**src/rtl/mul_stage_pkg.sv**
```systemverilog
// Shared definitions for the multiplier issue/capture stage: data width,
// FSM state encoding and settle-counter sizing.
package mul_stage_pkg;

  localparam int MUL_W = 32;

  typedef enum logic [1:0] {
    IDLE   = 2'd0,
    SETTLE = 2'd1,
    HOLD   = 2'd2
  } mul_state_e;

  function automatic int cnt_width(input int settle_cycles);
    return $clog2(settle_cycles + 1);
  endfunction

endpackage

```
**src/rtl/mul_op_fifo.sv**
```systemverilog
// Synchronous DEPTH x W operand FIFO; pointers carry an extra wrap bit so
// full and empty are distinguished without a separate occupancy counter.
module mul_op_fifo #(
  parameter int DEPTH = 2,
  parameter int W     = 64
) (
  input  logic         clk,
  input  logic         rst,
  input  logic         push,
  input  logic         pop,
  input  logic [W-1:0] wdata,
  output logic [W-1:0] rdata,
  output logic         full,
  output logic         empty
);

  localparam int AW = $clog2(DEPTH);

  logic [AW:0]  wptr;
  logic [AW:0]  rptr;
  logic [W-1:0] mem [DEPTH];

  always_ff @(posedge clk) begin
    if (rst) begin
      wptr <= '0;
      rptr <= '0;
    end else begin
      if (push && !full) wptr <= wptr + 1'b1;
      if (pop && !empty) rptr <= rptr + 1'b1;
    end
  end

  // Storage needs no reset; the pointers alone define what is valid.
  always_ff @(posedge clk) begin
    if (push && !full) mem[wptr[AW-1:0]] <= wdata;
  end

  assign empty = (wptr == rptr);
  assign full  = (wptr[AW] != rptr[AW]) && (wptr[AW-1:0] == rptr[AW-1:0]);
  assign rdata = mem[rptr[AW-1:0]];

endmodule

```
**src/rtl/mul_issue_stage.sv**
```systemverilog
// Registered issue/capture stage around the combinational b_mul multiplier.
// Optional feature: define MUL_ZERO_BYPASS_EN to skip the settle window for zero operands.
//
// state  | meaning
// IDLE   | no operation in flight, waiting for a FIFO entry
// SETTLE | operands and mul_en held stable while b_mul settles
// HOLD   | captured product presented, waiting for out_ready
module mul_issue_stage
  import mul_stage_pkg::*;
#(
  parameter int SETTLE_CYCLES = 2,
  parameter int DEPTH         = 2
) (
  input  logic             clk,
  input  logic             rst,
  input  logic             in_valid,
  output logic             in_ready,
  input  logic [MUL_W-1:0] in_a,
  input  logic [MUL_W-1:0] in_b,
  output logic [MUL_W-1:0] mul_a,
  output logic [MUL_W-1:0] mul_b,
  output logic             mul_en,
  input  logic [MUL_W-1:0] mul_result,
  output logic             out_valid,
  input  logic             out_ready,
  output logic [MUL_W-1:0] out_result,
  output logic             busy
);

  localparam int CW = cnt_width(SETTLE_CYCLES);

  mul_state_e          state;
  logic [CW-1:0]       cnt;
  logic                fifo_full;
  logic                fifo_empty;
  logic                push;
  logic                launch;
  logic                zero_op;
  logic [2*MUL_W-1:0]  head;
  logic [MUL_W-1:0]    head_a;
  logic [MUL_W-1:0]    head_b;

  assign in_ready = !fifo_full;
  assign push     = in_valid && !fifo_full;
  assign head_a   = head[2*MUL_W-1:MUL_W];
  assign head_b   = head[MUL_W-1:0];
  assign launch   = !fifo_empty && ((state == IDLE) || ((state == HOLD) && out_ready));
  assign busy     = !fifo_empty || (state != IDLE);

`ifdef MUL_ZERO_BYPASS_EN
  assign zero_op = (head_a == '0) || (head_b == '0);
`else
  assign zero_op = 1'b0;
`endif

  mul_op_fifo #(
    .DEPTH (DEPTH),
    .W     (2*MUL_W)
  ) u_fifo (
    .clk   (clk),
    .rst   (rst),
    .push  (push),
    .pop   (launch),
    .wdata ({in_a, in_b}),
    .rdata (head),
    .full  (fifo_full),
    .empty (fifo_empty)
  );

  always_ff @(posedge clk) begin
    if (rst) begin
      state      <= IDLE;
      cnt        <= '0;
      mul_a      <= '0;
      mul_b      <= '0;
      mul_en     <= 1'b0;
      out_valid  <= 1'b0;
      out_result <= '0;
    end else begin
      case (state)
        SETTLE: begin
          if (cnt == CW'(1)) begin
            out_result <= mul_result;
            out_valid  <= 1'b1;
            mul_en     <= 1'b0;
            state      <= HOLD;
          end else begin
            cnt <= cnt - 1'b1;
          end
        end
        HOLD: begin
          if (out_ready) begin
            out_valid <= 1'b0;
            state     <= IDLE;
          end
        end
        default: state <= IDLE;
      endcase

      // A pop overrides the HOLD->IDLE exit above so pairs issue back-to-back.
      if (launch) begin
        if (zero_op) begin
          out_result <= '0;
          out_valid  <= 1'b1;
          state      <= HOLD;
        end else begin
          mul_a  <= head_a;
          mul_b  <= head_b;
          mul_en <= 1'b1;
          cnt    <= CW'(SETTLE_CYCLES);
          state  <= SETTLE;
        end
      end
    end
  end

endmodule

```
**config.mk**
```make
export PLATFORM = ihp-sg13g2
export DESIGN_NAME = mul_issue_stage
export DESIGN_NICKNAME = d
export VERILOG_FILES = /design/src/rtl/mul_stage_pkg.sv /design/src/rtl/mul_op_fifo.sv /design/src/rtl/mul_issue_stage.sv
export SDC_FILE = /design/constraint.sdc
export NUM_CORES = 1
export LEC_CHECK = 0
export BUFFER_PORTS_ARGS = -buffer_cell sg13g2_buf_2
export CORE_ASPECT_RATIO = 0.7
export CORE_MARGIN = 30
export CORE_UTILIZATION = 50
export CTS_CLUSTER_DIAMETER = 120
export CTS_CLUSTER_SIZE = 8
export DETAILED_ROUTE_END_ITERATION = 8
export PLACE_DENSITY_LB_ADDON = 0.05
export REMOVE_ABC_BUFFERS = 1
export SYNTH_ARGS = -nofsm -noshare
export SYNTH_HDL_FRONTEND = slang
export SYNTH_SLANG_ARGS = --single-unit
```
**constraint.sdc**
```tcl
create_clock -name clk -period 1.1 [get_ports clk]
set_input_delay 0.11 -clock clk [delete_from_list [all_inputs] [get_ports clk]]
set_output_delay 0.11 -clock clk [all_outputs]
set_load 0.05 [all_outputs]
```
Word level (Yosys, flattened, before mapping)
Memories as Yosys holds them, arrays and structs flattened. A register that Yosys moved wholly into a read port is not among the register bits.
Cells that the tools add are included.
Word-level totals
  bits in writable memories: 128
  memories kept: 1
  flip-flop bits (word level): 42
  output and inout bits: 100
  logic and storage cells: 63
  bits of input ports: 100
Memory list
  u_fifo.mem: depth 2, bits a word 64, rd ports 1, clocked after Yosys merged registers in 1, wr ports 1, line mul_op_fifo.sv:21  | logic [W-1:0] mem [DEPTH];
Operators by class
  $add $sub $neg: 3
  reduce and logical (&&, ||, !) cells: 23
  bitwise logic cells: 1
  equal/unequal tests: 11
  mux-type cells: 15
Operator list (count)
  2-bit AND reduction: 6
  2-bit two-way mux: 5
  1-bit two-way mux: 8
  2-bit nonzero test: 4
  1-bit logical AND: 6
  3-bit by 2-bit != test with 1-bit output (second input constant): 2
  2-bit by 1-bit adder with 2-bit output (second input constant): 2
  2-bit by 1-bit == test with 1-bit output (second input constant): 2
  2-bit != test (second input constant): 2
  2-bit case mux with 2 select lines: 1
  3-bit AND reduction: 1
  2-bit == test: 1
  2-bit == test (second input constant): 1
  1-bit logical NOT: 2
  2-bit logical NOT: 1
  1-bit logical OR: 2
  2-bit by 1-bit != test with 1-bit output (second input constant): 1
  1-bit case mux with 2 select lines: 1
  2-bit OR reduction: 1
  2-bit by 1-bit subtractor with 2-bit output (second input constant): 1
  1-bit == test: 1
  1-bit != test: 1
  1-bit inverter: 1

Depth between registers and ports, before layout
Gate-level depths: netlist of run 1.
  word-level depth: 7
  mapped depth: 8

Hierarchy
Synthesis of run 1 repeated with hierarchy kept, for this count alone.
Unflattened totals
  cell total of the unflattened synthesis: 858
  area, all modules: 19590.0 sq um
By module, submodules not included
  mul_op_fifo: cells each 379, area each 10797.5 sq um, seq. area each 6515.5 sq um, instances 1
  mul_issue_stage: cells each 479, area each 8792.5 sq um, seq. area each 4996.9 sq um, instances 1

Worst setup path after synthesis of run 1
Ideal clock, no wire load.
  kind: flip-flop to flip-flop
  start point: reg u_fifo.wptr[0]
  end point: mem u_fifo.mem[0][14]
  data arrival time: 0.960 ns
  stages on the path, launching flop included: 9
  required time: 0.978 ns
  library setup time: 0.122 ns
  path slack: 0.019 ns
  path through: dfrbpq_1 buf_8 xor2_1 o21ai_1 or2_1 buf_4 buf_16 buf_16 mux2_1
Between the ends
  cells in the longest elaborated chain, start to end: 7
RTL lines
  start, declared: line mul_op_fifo.sv:19  | logic [AW:0] wptr;
  start signal, assigned: line mul_op_fifo.sv:28  | if (push && !full) wptr <= wptr + 1'b1;
  1-bit == test: line mul_op_fifo.sv:39  | assign full = (wptr[AW] != rptr[AW]) && (wptr[AW-1:0] == rptr[AW-1:0]);
  1-bit logical AND: line mul_op_fifo.sv:39
  1-bit logical NOT: line mul_op_fifo.sv:35, mul_issue_stage.sv:44
  1-bit logical AND: line mul_issue_stage.sv:44  | assign push = in_valid && !fifo_full;
  1-bit logical AND: line mul_op_fifo.sv:35  | if (push && !full) mem[wptr[AW-1:0]] <= wdata;
  1-bit two-way mux: line mul_op_fifo.sv:35
  1-bit two-way mux (implied by the code): line mul_op_fifo.sv:35
  end, declared: line mul_op_fifo.sv:21
Parallel ways exist; a longest one is shown, timed or not.

Worst setup path in the final report of run 1
  start point: reg u_fifo.rptr[1]
  end point: mem u_fifo.mem[0][4]
Between the ends
  cells in the longest elaborated chain, start to end: 7
RTL lines
  start, declared: line mul_op_fifo.sv:20  | logic [AW:0] rptr;
  start signal, assigned: line mul_op_fifo.sv:29  | if (pop && !empty) rptr <= rptr + 1'b1;
  1-bit != test *: line mul_op_fifo.sv:39
  1-bit logical AND *: line mul_op_fifo.sv:39
  1-bit logical NOT *: line mul_op_fifo.sv:35, mul_issue_stage.sv:44
  1-bit logical AND: line mul_issue_stage.sv:44
  1-bit logical AND *: line mul_op_fifo.sv:35
  1-bit two-way mux *: line mul_op_fifo.sv:35
  1-bit two-way mux (implied by the code) *: line mul_op_fifo.sv:35
Mark *: on every way between the ends. The rest lies on a longest branch, timed or not.

==> out/summary.md, run 1 <==
The flow ran to the end, but the final reports show violations. The final reports fail on setup timing. The total power consumption of the routed design was 0.0370 W; the final routed wire length divided by cell count was 24.7 um. Clock-pin slew was measured on the worst setup and hold paths at 0.02 ns. In the synthesized netlist, the number of instances is 891. Dividing the synthesized area by the synthesized cell count gives 21.6 um2. Origin of the worst min-delay path: in_b[17].

Setup repair after global routing could not meet its margin everywhere. For the pin with the worst max-slew slack, the measured transition is 0.220 ns. The final critical delay including setup and external delays came out at 1.27 ns. By count the netlist is led by sg13g2_dfrbpq_1 (234), sg13g2_mux2_1 (128), sg13g2_a21oi_1 (105). The top-area cell type share of the netlist area was 59.7%. The run gives 28.5 mm as the detailed placer's ending HPWL. The cell at the slowest stage of the critical path is sg13g2_or2_2.

The multi-input combinational cell area is 6850 um2. In this run the remaining antenna-violating nets after routing total 0. The well-tap cell count was 0.

The worst path uses 116% of the clock period. The worst hold path cell count came out at 2. The signal on the critical path passes through xnor2_1 > buf_2 > buf_1 > o21ai_1 > or2_2 > buf_16 > buf_16 > mux2_1. The root buffer cell chosen for the clock tree is sg13g2_buf_8. Dividing the detail-routed via count by the number of cells gives 4.97. The data arrival time at the worst-slack endpoint was 1.44 ns; the share of cells above drive strength 1 was 28.8%. The floorplan step defined a die boundary enclosing 65900 um2. The count of pins over their slew limit is 0, and the unique cell type count in the Yosys netlist is 28. 200 I/O pins were placed.

The number of antenna violations at the first check in global routing was 0. The clock drives 234 sinks. Once layout is done, the placed cells without fillers occupy 28000 um2. Ranked by total cell area, the synthesized netlist is headed by sg13g2_dfrbpq_1 (60%), sg13g2_mux2_1 (12%), sg13g2_a21oi_1 (5.0%).

The longest clock path from root to sink contains 3 buffers. sg13g2_dfrbpq_1 takes more of the synthesized area than any other cell. In this run the cell area measured after placement is 23200 um2. For the pre-CTS setup slack, the log shows -0.304 ns. The H-tree was split into 3 levels. The run gives 19200 um2 as the mapped cell area. Counting the fill cells in the layout gives 1580. In the routed design, unresolved DRC markers number 0.

The final hold slack was 0.0253 ns; the total congestion overflow after global routing was 0. Setup slack on the worst reg-to-reg path comes out at -0.17 ns. For the number of vias after detailed routing, the log shows 7672. The wire length after detailed routing was 38.2 mm.

Clock skew after layout: 0.00775 ns. The final hold violation count was 0. The worst setup path is launched from a register.

Critical path class: reg2reg. The most used flip-flop cell after synthesis is sg13g2_dfrbpq_1. From bottom edge to top edge, the die measures 224 um. Relative to the synthesized area, the layout overhead comes to 45.7%.

TritonCTS built the clock tree. Final RePlAce weighted congestion: 0.512. Global-route wire length before repair: 56.3 mm. The tool flagged a number of max-cap violations equal to 0. Across every metal layer, demand over resource in global routing totals 7.31%. IR analysis of the VDD net gives a maximum drop of 23700 uV. The final critical-path setup slack is -0.173 ns, and the core outline area is 38000 um2. The number of warnings printed during yosys synthesis is 1, and the pin count of the biggest net entering global routing is 9. The highest fanout seen on the critical path was 8. Timing would allow up to 0.786 GHz.

The tools report the endpoint of the worst register-to-register path as u_fifo.mem[0][4]. The worst setup path is captured at a register. Most used cell along the critical path: sg13g2_buf_16. Setup violations remaining at the end of the flow were counted as 157. The floorplan has 43 rows. In this run the tightest slew margin relative to its limit is 91.2%. On the critical path the largest part of the delay comes from buffers and inverters. The logs give 7 for the number of iterations in the first detailed-routing pass and 1643 for the net total in the final layout.

The cell count of the worst reg-to-reg path is 8. The largest single stage delay on the critical path is 0.19 ns. The tools report the endpoint with the worst hold slack as u_fifo.mem[1][17]. The leakage power total was 891 nW. The power per standard cell area came out at 1320 nW/um2. The width of the die was 294 um; the total CTS buffers was 39. The startpoint identified for the worst register-to-register timing path is u_fifo.rptr[1].

The total instance count after detailed placement is 1387, and the number of max-fanout violations in the final report is 0. The number of global-route vias before repair came out at 8152. The number of buffers and inverters on the critical path is 4.

The sequential fraction of the synthesis area was 59.7%. The final antenna diode count is 0. The synthesized flop and latch total is 234, and the source-to-sink clock delay at the later pin of the worst-skew pair is 0.29 ns. Port buffering added 199 buffers.

Among all cell types in the netlist, the one instantiated most often is sg13g2_dfrbpq_1. Once the floorplan was initialized, standard cells occupied 50.6% of the core. Across the whole layout, storage elements account for 11500 um2. The critical path data required time was 1.27 ns.

The count of cells in the finished layout, fillers not included, comes to 1544. In this run, the number of DRC markers left after iteration 0 of detailed routing was 262. The worst hold path belongs to the class in2reg.
-- flip-flops by register name, summed over array words and instances (netlist names) --
| name | cells |
|---|---|
| cnt | 2 |
| mul_a | 32 |
| mul_b | 32 |
| mul_en | 1 |
| out_result | 32 |
| out_valid | 1 |
| state | 2 |
| u_fifo.mem | 128 |
| u_fifo.rptr | 2 |
| u_fifo.wptr | 2 |
-- stage by stage --
stage | util [%] | TNS, ns
final | 73.7 | -17.58
after detailed placement | 61.1 | -6.97
after floorplan | - | -648.48
after global placement | 61.1 | -4.38
after global routing | 73.7 | -32.36
after CTS | 70.8 | -8.56
-- per-layer routing --
| layer | track usage (%) | part of all wire (%) | vias to the layer above | wire [um] |
|---|---|---|---|---|
| Metal5 | 0 | 0.0026 | - | 1 |
| Metal4 | 0.243 | 1.7 | 2 | 658 |
| Metal3 | 11.4 | 42 | 91 | 15800 |
| Metal2 | 18.2 | 57 | 3322 | 21700 |
| Metal1 | - | - | 4257 | - |
-- worst max-delay path by stage --
stage	startpoint	end	slack [ns]	cells past startpoint
6_report	u_fifo.rptr[1]	u_fifo.mem[0][4]	-0.17	8
2_1_floorplan	u_fifo.rptr[0]	u_fifo.rptr[1]	-4.67	4
4_1_cts	u_fifo.rptr[1]	busy	-0.13	5
5_1_grt	u_fifo.rptr[1]	u_fifo.mem[0][30]	-0.26	8
3_3_place_gp	u_fifo.wptr[1]	u_fifo.mem[1][40]	-0.09	6
3_5_place_dp	u_fifo.wptr[1]	u_fifo.mem[1][46]	-0.30	7
-- repair_timing --
item                                    in CTS  in global routing
endpoints found under the setup margin     173                223
hold buffers                                66                 18
setup buffers                               21                 14
pin swaps                                   29                 18
gates resized for setup                     83                 80
hold endpoints to repair                    83                 23
-- where the power goes --
part / switching (W) / total, W / internal (W)
Sequential: 0.00110 / 0.0170 / 0.0159
Clock: 0.00250 / 0.00745 / 0.00495
Combinational: 0.00597 / 0.0126 / 0.00660
-- logic make-up after synthesis --
group | synth area share, %
AOI/OAI and AO/OA | 5.29
xor gates and xnor gates | 0.378
buffers and inverters | 5.47
DFF | 59.7
muxes | 12.1
other | 0.0378
and+or+nand+nor | 17.1
-- layout by cell type, fill, tap and decap left out, types with 2 or more instances in the layout --
master and n:
sg13g2_buf_4 4, sg13g2_nor2_2 26, sg13g2_and2_1 64, sg13g2_xnor2_1 4
sg13g2_tiehi 234, sg13g2_dfrbpq_2 4, sg13g2_inv_1 5, sg13g2_buf_2 228
sg13g2_a21oi_2 4, sg13g2_buf_16 64, sg13g2_buf_1 57, sg13g2_nor3_2 62
sg13g2_nor2b_1 66, sg13g2_nand2b_1 3, sg13g2_o21ai_1 4, sg13g2_buf_8 48
sg13g2_nor3_1 2, sg13g2_dlygate4sd3_1 84, sg13g2_nand2_1 65, sg13g2_dfrbpq_1 230
sg13g2_mux2_1 128, sg13g2_nand2_2 2, sg13g2_a21oi_1 101, sg13g2_nor2_1 44
-- layout make-up --
type                            count  area share [%]
Multi-Input combinational cell    585            24.5
Timing Repair Buffer              443            22.3
Tie cell                          234            6.07
Sequential cell                   234            41.0
Inverter                            6           0.123
Clock buffer                       42            6.10
Power figures use the tool's default switching activity.
==> run 2: changes to the inputs <==
Settings changed: CORE_MARGIN 30 to not set.
==> out/summary.md, run 2 (synthesis gave the netlist of run 1 again) <==
Setup repair after global routing could not meet its margin everywhere. The detailed router finished its first iteration with 249 violations. For the number of global-route vias before repair, the log shows 8080. Setup violations remaining at the end of the flow were counted as 173.

In the routed layout, each cell is associated on average with a via count of 4.94. Buffers inserted during clock tree synthesis total 39. After clock tree synthesis, the clock-pin slew on the worst setup and hold paths is 0.02 ns.

In this run the deepest clock path goes through 3 buffers. During tapcell insertion the tool placed 0 well taps. The part of the cycle the worst path needs came out at 109%.

The clock skew after layout is 0.00783 ns, and the peak clock frequency supported by timing is 0.834 GHz. The finished cells cover 27100 um2. The count of input and output buffers was 199; the final antenna diode count was 0. For the count of pins over their slew limit, the log shows 0.

Wire segments on Metal3 add up to 15.5 mm in the final route. The share of cells above drive strength 1 is 28.5%, and the area added between synthesis and finish is 41.1%. STA puts the critical path data arrival time at 1.36 ns. The source-to-sink clock delay at the later pin of the worst-skew pair came out at 0.29 ns. The die is 199 um tall. Measured against its own limit, the worst slew margin works out to 90.6%.

Summing all placed instances gives a cell area of 23200 um2. In the detailed route, the total length drawn on Metal4 is 197 um. The core region is 38000 um2. The final critical delay including setup and external delays was 1.20 ns; the critical path data required time was 1.26 ns.

The worst setup path is launched from a register. The congestion estimate from routability-driven global placement came to 0.517. The detailed placer's ending HPWL is 26.9 mm, and the count of unresolved DRC violations after routing is 0.

The final hold violation count is 0, and the net total in the final layout is 1589. The final routed wire length divided by cell count is 24.1 um. For this block, wires on Metal2 add up to 20.2 mm. The sum of negative setup slack came out at -9.93 ns.

The flow ran to the end, but the final reports show violations. The worst hold path cell count was 2; the total instance count after detailed placement was 1380. The register with the most flip-flops in the layout has 128 of them. The logs give 0 for the number of antenna violations at the first check in global routing and 4 for the number of iterations in the first detailed-routing pass.

In the global route stage, overall resource usage came out at 8.54%. The critical path class was reg2reg. The final critical-path setup slack is -0.0987 ns, and the count of nets left with antenna violations after detail routing is 0. The maximum VDD drop is 14800 uV, and the number of maximum-capacitance violations is 0. The TritonCTS sink count is 234. For the number of vias after detailed routing, the log shows 7354. The run gives 927 nW as the leakage power total.

The kind of end point of the critical path is a register. The cell chosen for the clock root was sg13g2_buf_8. TritonCTS built the clock tree. The run gives 53600 um2 as the die area. After filler insertion, the fill cell instance count of the layout stands at 1637.

The logs give 0 for the number of max-fanout violations in the final report and 3 for the maximum level of the CTS H-tree. The global-route wire length before repair came out at 54.1 mm. The library cells used most frequently in the layout, excluding fill and tap cells, are sg13g2_dfrbpq_1 (234), sg13g2_tiehi (234), sg13g2_buf_2 (218). Summed over all layers, the routed wires come to 35.9 mm. The class of the most critical hold timing path is in2reg. The width of the die works out to 269 um. The final reports fail on setup timing.

The total congestion overflow after global routing is 0, and the number of ports placed on the die boundary is 200. On the final layout, the worst hold slack is 0.0273 ns. The pin count of the biggest net entering global routing was 9; the floorplan row count was 43. Pre-CTS setup slack: -0.124 ns. For the worst flop-to-flop path, the logic depth is 8. In this run the worst path has a maximum fanout of 7. For the pin with the worst max-slew slack, the measured transition is 0.235 ns.

The count of cells in the finished layout, fillers not included, comes to 1490. In this run the power density over the cells is 1360 nW/um2. The starting density of the core was 50.6%.
-- run 2: changes by cell type in the layout (fill, tap and decap cells not counted), sizes merged --
cell	change
buf	-26
dlygate4sd3	-28
-- run 2: report_power, final --
part / switching (W) / internal, W
Combinational: 0.00597 / 0.00653
Sequential: 0.00113 / 0.0159
Clock: 0.00249 / 0.00495
Total: 0.00959 / 0.0273
-- run 2: metrics by stage --
step	utilization (%)	total power [W]
after floorplan	-	0.0199
after global placement	61.2	0.0271
after detailed placement	61.2	0.0273
after CTS	69.0	0.0361
after global routing	71.3	0.0384
final	71.3	0.0369
-- run 2: layer usage --
metal | up-vias | part of all wire, % | global-route usage (%)
Metal5 | - | 0 | 0
Metal4 | 0 | 0.55 | 0
Metal1 | 4144 | - | -
Metal2 | 3157 | 56 | 20.5
Metal3 | 53 | 43 | 14.3
-- run 2: area by class of cell --
class                      count  area, um2  area share (%)
tie                          234       1700            6.27
sequential                   234      11500            42.3
timing repair buffer         389       5320            19.6
clock buffer                  42       1710            6.31
multi-input combinational    585       6880            25.4
inverter                       6       38.1           0.141
-- run 2: timing repair --
| action | 4_1_cts | 5_1_grt |
|---|---|---|
| resized for setup | 58 | 64 |
| pin swaps | 14 | 31 |
| setup endpoints to repair | 181 | 215 |
| hold endpoints to repair | 40 | 20 |
| setup buffers | 5 | 7 |
| hold buffers | 39 | 17 |
-- run 2: path summary, 6_finish.rpt --
kind | startpoint | slack (ns) | to
max | u_fifo.rptr[1] | -0.1 | mul_a[24]
min reg2reg | out_result[15] | 0.29 | out_result[15]
max reg2reg | u_fifo.rptr[1] | -0.1 | mul_a[24]
min | in_a[25] | 0.03 | u_fifo.mem[1][57]
-- run 2: worst max-delay path, cell delays in order, from the launching register on --
cell,delay [ns]
sg13g2_dfrbpq_1,0.18
sg13g2_xnor2_1,0.14
sg13g2_buf_1,0.10
sg13g2_a221oi_1,0.17
sg13g2_buf_2,0.17
sg13g2_buf_8,0.12
sg13g2_buf_1,0.07
sg13g2_and2_1,0.10
sg13g2_nor3_2,0.04
==> run 3: changes to the inputs <==
Settings changed: ABC_AREA set to 1, CORE_UTILIZATION 50 to 52.
==> out/summary.md, run 3 <==
Sequential cells account for 45.2% of the total power. The total overflow left after global routing is 0. Setup violations remaining at the end of the flow were counted as 169. After Yosys synthesis, XOR and XNOR cells account for 0.409% of the synthesized area. After Yosys synthesis, and, or, nand and nor cells account for 29.4% of the synthesized area. The final critical-path setup slack is -0.0604 ns. The final RePlAce weighted congestion came out at 0.506.

The pin count of the biggest net entering global routing was 9. The logs give 10.1k for the number of vias after detailed routing and 0 for the count of nets left with antenna violations after detail routing. The run gives 1 as the number of warnings printed during yosys synthesis. For this run, the top clock speed supported by timing is 0.862 GHz. The initial utilization of the core area, before any placement, comes to 53.0%.

The mean cell area of the mapped netlist works out to 16.0 um2. The power per standard cell area works out to 1300 nW/um2. Detailed placement finished with a half-perimeter wire length of 33.9 mm. The count of pins over their slew limit was 0; the final routed wire length divided by cell count was 22.4 um.

Across the run, the number of max-cap violations was 0. After floorplanning, the core was divided into 44 placement rows. The internal power component is 0.0267 W.

The number of ports placed on the die boundary came out at 200. Cell at the slowest stage of the critical path: sg13g2_dfrbpq_2. In the final design database the tool counted 2070 nets. For the net switching component of the power, the log shows 0.0109 W. The checks that failed: setup timing. After the first detailed-routing iteration, the DRC count stood at 375.

The first TritonRoute pass finished after 4 iterations. Port buffering added 199 buffers. The run gives 39200 uV as the maximum VDD drop.

The path with the worst hold slack has its endpoint at u_fifo.mem[1][39]. For the wire length on Metal2, the log shows 23.7 mm. The top cell types in the final layout, fill and taps aside, are sg13g2_nand2_1 (272), sg13g2_buf_2 (247), sg13g2_tiehi (234).

Grouping stages by cell kind, the critical path spends the most delay in buffers and inverters. Kind of end point of the critical path: a register. The routed design uses 521 um of Metal4 wire. The part of the cycle the worst path needs is 105%.

Combinational cell fraction of total power: 34.9%. After synthesis, the cell types taking the most area are sg13g2_dfrbpq_1 (54%), sg13g2_nand2_1 (9.5%), sg13g2_nand4_1 (6.5%). Global routing used 10.1% of the available tracks. In this design, the stage delay of the slowest critical-path cell is 0.19 ns. The tree is rooted in a sg13g2_buf_8. The worst register-to-register path has a setup slack of -0.06 ns.

The via density per instance was 5.12. Along the worst path, the maximum fanout reaches 6. The well-tap cell count is 0, and the clock skew after layout is 0.00606 ns. The overall die height works out to 204 um. Compared with the post-synthesis result, the final layout area differs by 35.7%. The dominant combinational cell family by area after synthesis was simple AND/OR/NAND/NOR gates. The share of the synthesized area in compound gates (AO/OA/AOI/OAI) is 5.95%, and the flip-flop count of the largest register after layout is 128. For the number of antenna violations at the first check in global routing, the log shows 0. The final critical delay including setup and external delays came out at 1.16 ns.

The tools report the total CTS buffers as 39. TritonCTS built the clock tree. The logs give 10.6k for the number of global-route vias before repair and 56600 um2 for the die area. After technology mapping, the gate count stands at 1328.

The worst hold path cell count works out to 3. The tools report the final antenna diode count as 0. For the worst setup path, the data arrival time is 1.32 ns. The cell count of the worst reg-to-reg path is 10. The total power consumption of the routed design was 0.0376 W; the global-route wire length before repair was 68.7 mm. The critical path is of the reg2reg type. Cells fill 72.0% of the core in the end. Leakage power total: 917 nW.

For this design, the sink count on the clock tree is 234. Counting flops and latches in the post-synthesis netlist gives 234. Setup repair after global routing could not meet its margin everywhere.

The largest area contributor in the synthesized netlist was sg13g2_dfrbpq_1. The number of max-fanout violations in the final report was 0. The signal on the critical path passes through xnor2_1 > nand2_2 > buf_1 > buf_8 > nand2_2 > inv_8 > buf_16 > buf_4 > nor2_1 > nor2_1.

For the sum of negative setup slack, the log shows -3.13 ns. Of the total power, the clock network draws 19.9%. The portion of netlist area occupied by mux cells is 0%.

In this run the cell area of the synthesized design comes to 21300 um2. Summed over its instances, the top area cell type makes up 53.8% of the synthesized netlist area. The wire length on Metal3 was 19.9 mm; the unique cell type count in the Yosys netlist was 21. The maximum level of the CTS H-tree came out at 3. The buffer and inverter count on the worst path works out to 5. The startpoint identified for the worst register-to-register timing path is u_fifo.wptr[1]. The tools report the endpoint of the worst register-to-register path as mul_a[23]. Ranked by instance count, the synthesized netlist is headed by sg13g2_nand2_1 (280), sg13g2_dfrbpq_1 (234), sg13g2_nor2_1 (144). Summed over all layers, the routed wires come to 44.1 mm. Yosys instantiated no cell more often than sg13g2_nand2_1. On the final layout, the worst hold slack is 0.0202 ns. The core outline area was 40200 um2. The final hold violation count was 0; the count of unresolved DRC violations after routing was 0.

For the worst-skew pair, the clock arrives at the later sink with an insertion delay of 0.29 ns. The longest clock path from root to sink contains 3 buffers. The library cell used most frequently in the layout, excluding fill and tap cells, is sg13g2_nand2_1. The worst hold path belongs to the class in2reg. Remaining max-slew budget at the tightest pin: 92.9%. The flow ran to the end, but the final reports show violations.

Switching portion of total power: 29.0%. The width of the die was 277 um; the worst-margin pin slew was 0.179 ns. The most used flip-flop cell after synthesis is sg13g2_dfrbpq_1. Of the cells placed in the final design, the portion with a size suffix greater than 1 is 25.0%.

The startpoint type of the worst setup path is a register. Clock-pin slew was measured on the worst setup and hold paths at 0.02 ns. In this run the most critical hold path is launched from in_a[7]. The tools report the critical path data required time as 1.26 ns. The share of the Yosys chip area taken by registers is 53.8%. The number of stages on the worst setup path is 10.
-- run 3: cell count changes in the layout (fill, tap and decap cells not counted), moves of 62 or more --
cell	previous run	this run
sg13g2_nand2_1	66	272
sg13g2_mux2_1	128	0
sg13g2_nand4_1	1	128
sg13g2_nor2_1	37	143
sg13g2_inv_1	5	101
sg13g2_nand3_1	1	72
sg13g2_nor2b_1	66	0
sg13g2_and2_1	64	0
sg13g2_nor3_2	62	0
-- run 3: layer usage --
layer	share of wire [%]	vias to the layer above	track usage, %
Metal1	-	5569	-
Metal2	54	4422	24.2
Metal3	45	97	17.0
Metal4	1.2	0	0
Metal5	0	-	0
-- run 3: layout make-up --
class                      count  area, um2
multi-input combinational    874       7660
timing repair buffer         484       5790
fill                        1889      11300
clock buffer                  42       1710
sequential                   234      11500
tie                          234       1700
inverter                     103        579
-- run 3: timing repair --
| action | CTS | global route |
|---|---|---|
| pin swaps | 7 | 1 |
| setup endpoints to repair | 22 | 210 |
| gates resized for setup | 83 | 34 |
| hold endpoints to repair | 66 | 1 |
| setup buffers | 13 | 5 |
| hold buffers | 51 | 1 |
-- run 3: power groups by stage --
| stage | clock network [W] | logic (W) | registers, W |
|---|---|---|---|
| after floorplan | 0 | 0.00544 | 0.0184 |
| final | 0.00747 | 0.0131 | 0.0170 |
| after global placement | 0 | 0.0111 | 0.0170 |
| after CTS | 0.00752 | 0.0127 | 0.0170 |
| after detailed placement | 0 | 0.0114 | 0.0171 |
| after global routing | 0.00784 | 0.0144 | 0.0172 |
-- run 3: per-stage QoR --
step                instance area, um2  setup slack [ns]  cells
floorplan                        21400             -4.02   1445
global placement                 25500            0.0145   1859
detailed placement               25500           -0.0191   1861
CTS                              28700           -0.0832   1966
global route                     28900            -0.122   1971
finish                           28900           -0.0604   1971
-- run 3: cells by family after synthesis --
kind of cell,after synthesis
flops,234
compound gates,139
xor+xnor,6
buf+inv,219
other cells,1
simple gates,729
-- run 3: how the worst max path moves through the flow --
| stage | startpoint | endpoint | slack [ns] |
|---|---|---|---|
| 2_1_floorplan | u_fifo.rptr[0] | u_fifo.wptr[0] | -4.02 |
| 3_3_place_gp | state[0] | out_result[13] | 0.01 |
| 3_5_place_dp | u_fifo.rptr[0] | mul_b[13] | -0.02 |
| 4_1_cts | u_fifo.rptr[1] | busy | -0.08 |
| 5_1_grt | u_fifo.rptr[0] | busy | -0.12 |
| 6_report | u_fifo.wptr[1] | mul_a[23] | -0.06 |
-- run 3: tightest hold or removal path: stages --
cell and delay, ns:
sg13g2_buf_2 0.07, sg13g2_nand4_1 0.05, sg13g2_nand2_1 0.04
